## src/rtl/xor_lane_gather.sv

```systemverilog
// Serial-to-parallel gatherer: packs LANES consecutive WIDTH-bit beats into one
// registered group for the XOR fold stage. Short frames are zero-padded.
module xor_lane_gather #(
    parameter int WIDTH = 2,
    parameter int LANES = 4
) (
    input  logic                         CLK,
    input  logic                         RESETN,
    input  logic [WIDTH-1:0]             I,
    input  logic                         I_valid,
    input  logic                         I_last,
    output logic                         I_ready,
    output logic [LANES*WIDTH-1:0]       O,
    output logic [$clog2(LANES+1)-1:0]   O_count,
    output logic                         O_valid,
    input  logic                         O_ready
);

    localparam int CW = $clog2(LANES + 1);
    localparam int IW = (LANES > 1) ? $clog2(LANES) : 1;
    localparam logic [IW-1:0] LAST_IDX = IW'(LANES - 1);

    typedef enum logic [0:0] {
        FILL = 1'b0,
        HOLD = 1'b1
    } state_t;

    state_t                   state_r, state_s;
    logic [IW-1:0]            idx_r, idx_s;
    logic [LANES*WIDTH-1:0]   data_r, data_s;
    logic [CW-1:0]            count_r, count_s;
    logic                     valid_r, valid_s;
    logic                     ready_s;

    // Next-state, lane writes and input-side ready.
    always_comb begin
        state_s = state_r;
        idx_s   = idx_r;
        data_s  = data_r;
        count_s = count_r;
        valid_s = valid_r;
        ready_s = 1'b1;
        case (state_r)
            FILL: begin
                ready_s = 1'b1;
                valid_s = 1'b0;
                if (I_valid) begin
                    // The first beat of a group wipes whatever the previous group left.
                    if (idx_r == {IW{1'b0}}) begin
                        data_s = '0;
                    end else begin
                        data_s = data_r;
                    end
                    data_s[int'(idx_r)*WIDTH +: WIDTH] = I;
                    count_s = CW'(idx_r) + CW'(1);
                    if (I_last || (idx_r == LAST_IDX)) begin
                        state_s = HOLD;
                        valid_s = 1'b1;
                        idx_s   = {IW{1'b0}};
                    end else begin
                        idx_s = idx_r + IW'(1);
                    end
                end else begin
                    idx_s = idx_r;
                end
            end
            HOLD: begin
                ready_s = O_ready;
                if (O_ready) begin
                    if (I_valid) begin
                        data_s            = '0;
                        data_s[WIDTH-1:0] = I;
                        count_s           = CW'(1);
                        if (I_last || (LANES == 1)) begin
                            state_s = HOLD;
                            valid_s = 1'b1;
                            idx_s   = {IW{1'b0}};
                        end else begin
                            state_s = FILL;
                            valid_s = 1'b0;
                            idx_s   = IW'(1);
                        end
                    end else begin
                        state_s = FILL;
                        valid_s = 1'b0;
                        data_s  = '0;
                        count_s = {CW{1'b0}};
                        idx_s   = {IW{1'b0}};
                    end
                end else begin
                    valid_s = 1'b1;
                end
            end
            default: begin
                state_s = FILL;
                idx_s   = {IW{1'b0}};
                data_s  = '0;
                count_s = {CW{1'b0}};
                valid_s = 1'b0;
                ready_s = 1'b0;
            end
        endcase
    end

    // State and output registers with synchronous active-low reset.
    always_ff @(posedge CLK) begin
        if (!RESETN) begin
            state_r <= FILL;
            idx_r   <= {IW{1'b0}};
            data_r  <= '0;
            count_r <= {CW{1'b0}};
            valid_r <= 1'b0;
        end else begin
            state_r <= state_s;
            idx_r   <= idx_s;
            data_r  <= data_s;
            count_r <= count_s;
            valid_r <= valid_s;
        end
    end

    assign I_ready = ready_s;
    assign O       = data_r;
    assign O_count = count_r;
    assign O_valid = valid_r;

endmodule

```

## config.mk

```make
export PLATFORM = asap7
export DESIGN_NAME = xor_lane_gather
export DESIGN_NICKNAME = d
export VERILOG_FILES = /design/src/rtl/xor_lane_gather.sv
export SDC_FILE = /design/constraint.sdc
export NUM_CORES = 1
export LEC_CHECK = 0
export ABC_CLOCK_PERIOD_IN_PS = 170
export BUFFER_PORTS_ARGS = -buffer_cell BUFx2_ASAP7_75t_R
export CAP_MARGIN = 20
export CORE_MARGIN = 1
export CORE_UTILIZATION = 52
export CORNER = BC
export DETAILED_ROUTE_END_ITERATION = 7
export GPL_TIMING_DRIVEN = 0
export PLACE_DENSITY = 0.78
export REMOVE_ABC_BUFFERS = 1
export SETUP_SLACK_MARGIN = 10.0
export SLEW_MARGIN = 10
export SYNTH_ARGS = -nofsm -noshare
export SYNTH_HDL_FRONTEND = slang
export SYNTH_SLANG_ARGS = --single-unit
```

## constraint.sdc

```tcl
# times in ps, capacitances in fF
create_clock -name CLK -period 170 [get_ports CLK]
set_clock_uncertainty 20 [all_clocks]
set_input_delay 8.5 -clock CLK [delete_from_list [all_inputs] [get_ports CLK]]
set_output_delay 8.5 -clock CLK [all_outputs]
set_load 1 [all_outputs]
```

==> reports/results.ini, run 1 <==
[cts]
cts_tree = built
clk_pin_slew_ps = 20
cts_made_buffers = 3
cts_root_buf = BUFx2
cts-htree-levels = 1
clk_latency_ps = 32
clock_path_buffers = 2
clkSinkCount = 14

[power_and_ir_drop]
p_total_w = 0.000278
powerDensity_nw_per_um2 = 18800
p_leak_nw = 9.65
ir_worst_vdd_mv = 5.50

[detailed_routing]
drcViolationCount = 0
via_count = 902
firstDrtPassIters = 2
drtIter0Drc = 17
wl_microns = 221
wire_per_inst_microns = 1.37
ant_nets = 0
vias_per_cell = 5.60

[cells_and_area]
stdcell_area_sq_um = 14.8
nNetsFinal = 137
drive_above_1_share = 0.550
synthToLayoutAreaGrowth_pct = 37.6
diodes = 0

[sta]
rsz0062_at_grt = yes
timing.fmax_mhz = 6010
worstMarginPinSlew_ps = 38.5
period_share = 0.979
setup-violations-final = 0
period_needed_ps = 166
slew_violations = 0
maxSlewHeadroom = 0.880
worst_slack_ps = 3.59
hold_viol = 0

[global_routing]
grt_pass1_vias = 907
grt_max_degree = 12
grt_usage = 0.0697
grt_pass1_wl_microns = 372
gr-total-overflow = 0

[critical_path]
cp-end-kind = flip-flop
slowest_delay_ps = 56
slowest_stage = DFFHQNx2
crit_chain = AND2x4 -> AO22x2 -> AND4x1 -> OA21x2
crit_arrival_ps = 171
worstPathRequired_ps = 175
startpoint_type = flip-flop
crit_type = flip-flop to flip-flop
path_max_fanout = 7

[synthesis]
ys_types = 24
yosysSeqAreaShare = 0.380
synth-seq-cells = 14
netlist_area_sq_um = 10.7
syn_avg_cell_area_sq_um = 0.121
yosysWarnings = 1
synthCells = 89

[die]
row_count = 16
ios = 20
die_w_microns = 6.55
die_h_microns = 6.55
initial_core_util = 0.555
die-area_sq_um = 42.8
core_sq_um = 19.4

[placement]
post_dp_cell_area_sq_um = 12.5
post-place-ws_ps = -16.7
io_buffers = 19
hpwlAfterDp_microns = 138
finalWeightedCongestion = 0.476

[job]
maxCapViolations = 0

[worst_hold_path]
hold_class = primary input to flip-flop

[outcome]
outcome = complete, no violations

## per-stage QoR
step,instances,utilization,TNS [ps],hold WS (ps)
after global placement,135,0.648,-142,14.4
after detailed placement,135,0.648,-144,14.7
after floorplan,84,-,-47.2,-11.8
final,161,0.764,0,3.20
after CTS,158,0.742,0,1.21
after global routing,161,0.764,-0.975,3.77
## sequential cells by signal, indices dropped and copies added (netlist names)
| register | flops |
|---|---|
| O | 8 |
| O_count | 3 |
| idx_r | 2 |
| O_valid | 1 |
## what timing repair did
action / 4_1_cts / 5_1_grt
cloned: 0 / 0
endpoints found under the hold margin: 14 / 1
hold buffers: 15 / 1
pin swaps: 2 / 4
resized for setup: 4 / 5
setup buffers: 4 / 3
setup endpoints to repair: 14 / 13
## cells in the mapped netlist (all sizes together)
| cell | instances | area share |
|---|---|---|
| AND2 | 10 | 0.087 |
| AND3 | 4 | 0.033 |
| AND4 | 4 | 0.038 |
| AO21 | 6 | 0.053 |
| AO22 | 3 | 0.038 |
| AO32 | 4 | 0.043 |
| AOI21 | 4 | 0.043 |
| BUF | 5 | 0.049 |
| DFFHQN | 14 | 0.38 |
| INV | 18 | 0.075 |
| NAND2 | 3 | 0.024 |
| NOR2 | 3 | 0.024 |
| OA21 | 5 | 0.047 |
| OA211 | 2 | 0.022 |
| OAI21 | 1 | 0.011 |
| OR2 | 1 | 0.0081 |
| OR3 | 1 | 0.0081 |
| XNOR2 | 1 | 0.016 |
## cell type report
cell class	count	area, sq um
clock buffer	4	0.335
fill	96	4.58
inverter	18	0.816
multi-input combinational	52	5.34
sequential	14	4.13
tap	32	0.933
timing repair buffer	41	3.24
## routing by layer
layer	track usage	wire length, microns	vias up
M2	0.129	76	463
M1	-	-	373
M6	0	0	0
M7	0	0	-
M5	0.0441	12	0
M4	0.0250	20	15
M3	0.142	112	51
## power by group
| group | switching (W) | total (W) | internal (W) |
|---|---|---|---|
| Clock | 0.0000432 | 0.0000812 | 0.0000380 |
| Sequential | 0.00000467 | 0.000135 | 0.000130 |
| Combinational | 0.0000279 | 0.0000619 | 0.0000339 |
| Total | 0.0000758 | 0.000278 | 0.000202 |
## cells by family after synthesis
| group | Yosys count | synth area share |
|---|---|---|
| AOI/OAI and AO/OA | 25 | 0.258 |
| xor gates and xnor gates | 1 | 0.0163 |
| buffers and inverters | 23 | 0.123 |
| DFF | 14 | 0.380 |
| and+or+nand+nor | 26 | 0.223 |
## worst paths after layout
path / start / to / slack (ps) / cells after the start
setup reg to reg: O_valid / O[4] / 4 / 4
setup / recovery: O_valid / O[4] / 4 / 4
hold reg to reg: O[1] / O[1] / 26 / 2
hold / removal: RESETN / O_valid / 3 / 5
## cells in the final DEF (no fill, tap or decap), drive strengths merged
cell / synthesis / layout
AND2: 10 / 10
AND3: 4 / 4
AND4: 4 / 4
AO21: 6 / 6
AO22: 3 / 3
AO32: 4 / 4
AOI21: 4 / 4
BUF: 5 / 45
DFFHQN: 14 / 14
INV: 18 / 18
NAND2: 3 / 3
NOR2: 3 / 3
OA21: 5 / 5
OA211: 2 / 2
OAI21: 1 / 1
OR2: 1 / 1
OR3: 1 / 1
XNOR2: 1 / 1
## critical path: cells and delay by family (launching register included)
| family | cells | cell delay [ps] |
|---|---|---|
| DFF | 1 | 56 |
| and+or+nand+nor | 2 | 44 |
| AOI/OAI and AO/OA | 2 | 38 |
Note: power is estimated with default switching activity, not from simulation.
==> run 2: changes to the inputs <==
ABC_AREA = 1   (was not set)
CORE_UTILIZATION = 54   (was 52)
PLACE_DENSITY = 0.79   (was 0.78)
==> run 2 against run 1 <==
Compared with the run above: the run now ends with setup timing unresolved; flip-flop and latch count did not move; via count rose by 20%; combinational power rose by 79%; power rose by 19%; sequential power barely moved; die area rose by 10%; final area rose by 23%; maximum frequency fell by 2.4%; synthesized area rose by 19%; non-clock buffer count rose by 6; worst setup slack got worse by 4.0 ps; synthesized cell count rose by 22%.
==> reports/results.ini, run 2 <==
[outcome]
outcome = finished with violations
violations = setup timing

[cells_and_area]
final_cell_mix = BUFx2, NAND2x1, INVx1
final_core_util = 0.822  ; +0.0587
diodes = 0  ; unchanged
synthToLayoutAreaGrowth_pct = 41.4
layout_commonest_cell = BUFx2
n_fill_cell = 99  ; +3.1%
nNetsFinal = 165  ; +20%
largest_reg_flops = 8  ; unchanged
drive_above_1_share = 0.465  ; -0.0854

[detailed_routing]
vias_per_cell = 5.65  ; +0.93%
via_count = 1080  ; +20%
drcViolationCount = 0  ; unchanged
drtIter0Drc = 0  ; -17
ant_nets = 0  ; unchanged
wl_microns = 261  ; +18%
wire_per_inst_microns = 1.37  ; -0.45%
firstDrtPassIters = 1  ; -1

[power_and_ir_drop]
pwr-share-seq = 0.418  ; -0.067
p_leak_nw = 12.0  ; +24%
p_total_w = 0.000331  ; +19%
ir_worst_vdd_mv = 7.05  ; +28%
powerDensity_nw_per_um2 = 18300  ; -2.9%
p_sw_frac = 0.333  ; +0.0605
p_sw_w = 0.000110  ; +46%
p_comb_frac = 0.336  ; +0.113
intPower_w = 0.000221  ; +9.3%
p_clk_frac = 0.247  ; -0.045

[cts]
clk_pin_slew_ps = 20  ; about the same
cts_made_buffers = 3  ; unchanged
clock_path_buffers = 2  ; unchanged
clk_latency_ps = 32  ; about the same
cts-htree-levels = 1  ; unchanged
clkSinkCount = 14  ; unchanged
cts_tree = built
cts_root_buf = BUFx2

[die]
die_h_microns = 6.87  ; +5.0%
ios = 20  ; unchanged
initial_core_util = 0.582  ; +0.0266
core_sq_um = 22.1  ; +14%
die_w_microns = 6.87  ; +5.0%
row_count = 17  ; +1
die-area_sq_um = 47.3  ; +10%

[global_routing]
gr-total-overflow = 0  ; unchanged
grt_pass1_vias = 959  ; +5.7%
grt_max_degree = 14  ; +2
grt_pass1_wl_microns = 412  ; +11%
grt_usage = 0.0669  ; -0.00283

[placement]
hpwlAfterDp_microns = 160  ; +16%
finalWeightedCongestion = 0.481  ; +0.94%
io_buffers = 19  ; unchanged

[synthesis]
yosys-top-cells-count = NAND2x1, INVx1, DFFHQNx1
synthFlopType = DFFHQNx1
yosysWarnings = 1  ; unchanged
synth_top_area_share = 0.318  ; -0.0617
ys_types = 16  ; -33%
netlist_area_sq_um = 12.8  ; +19%
async_flop_share = 0  ; unchanged
syn_avg_cell_area_sq_um = 0.118  ; -2.5%
synthCells = 109  ; +22%
yosysSeqAreaShare = 0.318  ; -0.0617
synth.area.top_cells = DFFHQNx1, NAND2x1, AOI21x1, NOR2x1, NAND3x1
synth_most_common_cell = NAND2x1
yosysTopAreaCell = DFFHQNx1
synth-seq-cells = 14  ; unchanged

[sta]
setup-violations-final = 2  ; +2
period_share = 1.00  ; +0.0237
worstMarginPinSlew_ps = 99.3  ; +60.8 ps
period_needed_ps = 170  ; +4.02 ps
timing.fmax_mhz = 5870  ; -2.4%
hold_viol = 0  ; unchanged
slew_violations = 0  ; unchanged
rsz0062_at_grt = yes
maxSlewHeadroom = 0.690  ; -0.190
worst_slack_ps = -0.428  ; -4.02 ps

[critical_path]
crit_arrival_ps = 170  ; about the same
startpoint_type = flip-flop
worstPathRequired_ps = 170  ; -5 ps
cp-end-kind = flip-flop
path_max_fanout = 4  ; -3
r2r_slack_ps = -0.4  ; -4 ps
crit_type = flip-flop to flip-flop

[job]
maxCapViolations = 0  ; unchanged

[worst_hold_path]
hold_class = primary input to flip-flop

[run 2: path summary, 6_finish.rpt]
path	from	end	depth (start not counted)
hold / removal	I[0]	O[2]	6
setup / recovery	O_valid	O[6]	6
setup reg to reg	O_valid	O[6]	6
hold reg to reg	O[7]	O[7]	3
[run 2: kinds of logic (layout without fill, tap and decap cells)]
group	after synthesis	in the layout	share of synthesized area
AOI/OAI and AO/OA	26	26	0.215
xor gates and xnor gates	1	1	0.0125
buffers and inverters	24	72	0.103
DFF	14	14	0.318
and+or+nand+nor	44	44	0.351
[run 2: critical path, cell delays in order (launching register included)]
cell	delay, ps
DFFHQNx2	54
BUFx6f	19
OAI21x1	12
BUFx3	18
BUFx6f	14
NAND3x1	9
AOI21x1	10
[run 2: what timing repair did]
action	in CTS	in global routing
setup buffers	9	5
gates resized for setup	7	7
hold buffers	14	0
setup endpoints to repair	16	14
pin swaps	4	5
endpoints found under the hold margin	13	0
[run 2: power by group through the flow]
| stage | Clock [W] | Sequential, W | Combinational (W) |
|---|---|---|---|
| 2_1_floorplan | 0 | 0.000145 | 0.0000622 |
| 3_3_place_gp | 0 | 0.000146 | 0.0000768 |
| 3_5_place_dp | 0 | 0.000146 | 0.0000773 |
| 4_1_cts | 0.0000818 | 0.000139 | 0.0000998 |
| 5_1_grt | 0.0000862 | 0.000139 | 0.000115 |
| 6_report | 0.0000818 | 0.000138 | 0.000111 |
[run 2: final cells by class]
cell class,instances,area [sq um],share of cell area
Inverter,21,1.04,0.0571
Sequential cell,14,4.11,0.227
Clock buffer,4,0.335,0.0185
Multi-Input combinational cell,71,7.73,0.426
Tap cell,34,0.991,0.0547
Timing Repair Buffer,47,3.94,0.217
[run 2: metrics by stage]
stage / setup TNS, ps / setup slack (ps) / hold WS [ps] / std cells / instance area, sq um
6_report: -0.839 / -0.428 / 1.54 / 191 / 18.1
3_3_place_gp: -798 / -71.5 / 3.15 / 159 / 14.8
2_1_floorplan: -633 / -59.2 / -11.3 / 106 / 12.5
3_5_place_dp: -823 / -73.7 / 3.15 / 159 / 14.8
4_1_cts: 0 / 3.78 / 2.25 / 186 / 17.4
5_1_grt: -19.2 / -3.42 / 1.81 / 191 / 18.1
[run 2: metal layers]
layer | wire length (microns) | track usage
M7 | 0 | 0
M3 | 133 | 0.135
M2 | 97 | 0.135
M5 | 10 | 0.0324
M4 | 20 | 0.0232
M6 | 0 | 0
==> run 3: changes to the inputs <==
SETUP_SLACK_MARGIN = not set   (was 10.0)
==> run 3 against run 2 <==
Compared with the run above: the run still ends with setup timing unresolved; critical path depth unchanged; worst hold slack got worse by 0.63 ps; non-clock buffer count decreased by 4; power decreased by 1.5%; routed wire length decreased by 5.4%; global-route usage decreased by 0.40 points; cell count decreased by 2.1%; maximum frequency about the same; die area unchanged; final area decreased by 3.1%; combinational power decreased by 6%; first-iteration DRC count increased by 11; largest power group unchanged.
==> reports/results.ini, run 3 (synthesis results as in run 2) <==
[cts]
cts-htree-levels = 1  ; unchanged
clk_latency_ps = 32  ; about the same
clock_path_buffers = 2  ; unchanged
clkSinkCount = 14  ; unchanged
cts_made_buffers = 3  ; unchanged
cts_tree = built
cts_root_buf = BUFx2
clk_pin_slew_ps = 21  ; about the same

[die]
row_count = 17  ; unchanged
die_h_microns = 6.87  ; unchanged
core_sq_um = 22.1  ; unchanged
initial_core_util = 0.582  ; unchanged
die-area_sq_um = 47.3  ; unchanged
ios = 20  ; unchanged
die_w_microns = 6.87  ; unchanged

[sta]
period_needed_ps = 171  ; +0.111 ps
maxSlewHeadroom = 0.697  ; +0.00688
setup-violations-final = 1  ; -1
worst_slack_ps = -0.539  ; -0.111 ps
hold_viol = 0  ; unchanged
period_share = 1.00  ; about the same
worstMarginPinSlew_ps = 97.1  ; -2.20 ps
timing.fmax_mhz = 5860  ; about the same
slew_violations = 0  ; unchanged
hold_slack_ps = 0.911  ; -0.628 ps
rsz0062_at_grt = yes

[cells_and_area]
synthToLayoutAreaGrowth_pct = 36.9
layout_commonest_cell = BUFx2
largest_reg_flops = 8  ; unchanged
diodes = 0  ; unchanged
nNetsFinal = 161  ; -2.4%
final_cell_mix = BUFx2, NAND2x1, INVx1
drive_above_1_share = 0.431  ; -0.0336
final_core_util = 0.796  ; -0.0258
stdcell_area_sq_um = 17.6  ; -3.1%

[detailed_routing]
wire_per_inst_microns = 1.32  ; -3.3%
firstDrtPassIters = 2  ; +1
via_count = 1000  ; -7.4%
wl_microns = 247  ; -5.4%
drcViolationCount = 0  ; unchanged
drtIter0Drc = 11  ; +11
ant_nets = 0  ; unchanged
vias_per_cell = 5.35  ; -5.4%

[global_routing]
grt_pass1_wl_microns = 391  ; -5.1%
grt_max_degree = 14  ; unchanged
grt_usage = 0.0628  ; -0.00405
grt_pass1_vias = 947  ; -1.3%
gr-total-overflow = 0  ; unchanged

[critical_path]
cp-end-kind = flip-flop
worstPathRequired_ps = 179  ; +9 ps
crit_arrival_ps = 180  ; +9 ps
startpoint_type = flip-flop
crit_type = flip-flop to flip-flop
slowest_delay_ps = 55  ; about the same
r2r_cells = 6  ; unchanged
crit_chain = BUFx6f -> BUFx6f -> NAND2x1 -> NOR2x1 -> NAND3x1 -> AOI21x1
critPathMostFrequentCell = BUFx6f
slowest_stage = DFFHQNx2
path_max_fanout = 4  ; unchanged

[placement]
finalWeightedCongestion = 0.481  ; unchanged
io_buffers = 19  ; unchanged
hpwlAfterDp_microns = 160  ; unchanged
post_dp_cell_area_sq_um = 14.8  ; unchanged

[worst_hold_path]
min_path_cells = 6  ; unchanged
hold_class = primary input to flip-flop

[power_and_ir_drop]
intPower_w = 0.000218  ; -1.3%
p_sw_w = 0.000108  ; -1.9%
pwr-share-seq = 0.426  ; +0.008
p_clk_frac = 0.254  ; +0.007
powerDensity_nw_per_um2 = 18600  ; +1.7%
ir_worst_vdd_mv = 6.50  ; -7.8%
p_sw_frac = 0.332  ; -0.00152
p_leak_nw = 11.3  ; -5.4%
p_comb_frac = 0.320  ; -0.016

[outcome]
outcome = finished with violations
violations = setup timing

[job]
maxCapViolations = 0  ; unchanged

-- run 3: cell types whose count changed in the layout (fill, tap and decap cells not counted), sizes merged --
cell  change
BUF       -4
-- run 3: final timing paths --
path	start	end	slack, ps
worst max-delay path	O_valid	O[6]	-0.5
worst min-delay path	I[1]	O[3]	0.9
worst max register to register	O_valid	O[6]	-0.5
worst min register to register	O[7]	O[7]	24
-- run 3: critical path: cells and delay by family (launching register included) --
kind                   cells  cell delay (ps)
DFF                        1               55
and+or+nand+nor            3               45
buffers and inverters      2               34
AOI/OAI and AO/OA          1               10
-- run 3: through the flow --
step	worst slack (ps)	TNS [ps]	std cells	power, W
6_report	-0.539	-0.539	187	0.000326
3_3_place_gp	-71.5	-798	159	0.000222
5_1_grt	-2.97	-13.0	187	0.000335
3_5_place_dp	-73.7	-823	159	0.000223
4_1_cts	0.326	0	182	0.000315
2_1_floorplan	-59.2	-633	106	0.000207
-- run 3: what timing repair did --
item,in CTS,in global routing
setup endpoints to repair,16,11
resized for setup,1,7
pin swaps,0,8
endpoints found under the hold margin,13,0
cloned,0,0
setup buffers,6,5
hold buffers,13,0
-- run 3: power by group through the flow --
stage          sequential (W)  clock (W)  combinational (W)
2_1_floorplan        0.000145          0          0.0000622
3_3_place_gp         0.000146          0          0.0000768
3_5_place_dp         0.000146          0          0.0000773
4_1_cts              0.000139  0.0000818          0.0000943
5_1_grt              0.000140  0.0000871           0.000108
6_report             0.000139  0.0000829           0.000104
-- run 3: routing by layer --
layer | wire, microns | vias up | track usage | share of wire
M1 | - | 421 | - | -
M2 | 89 | 512 | 0.125 | 0.36
M6 | 0 | 0 | 0 | 0
M7 | 0 | - | 0 | 0
M5 | 10 | 0 | 0.0298 | 0.040
M4 | 22 | 13 | 0.0232 | 0.089
M3 | 124 | 54 | 0.128 | 0.50
-- run 3: cell type report --
type	count	area [sq um]
inverters	21	1.01
fillers	117	4.49
clock buffers	4	0.335
multi-input cells	71	7.48
flip-flops and latches	14	4.11
repair buffers	43	3.65
well taps	34	0.991
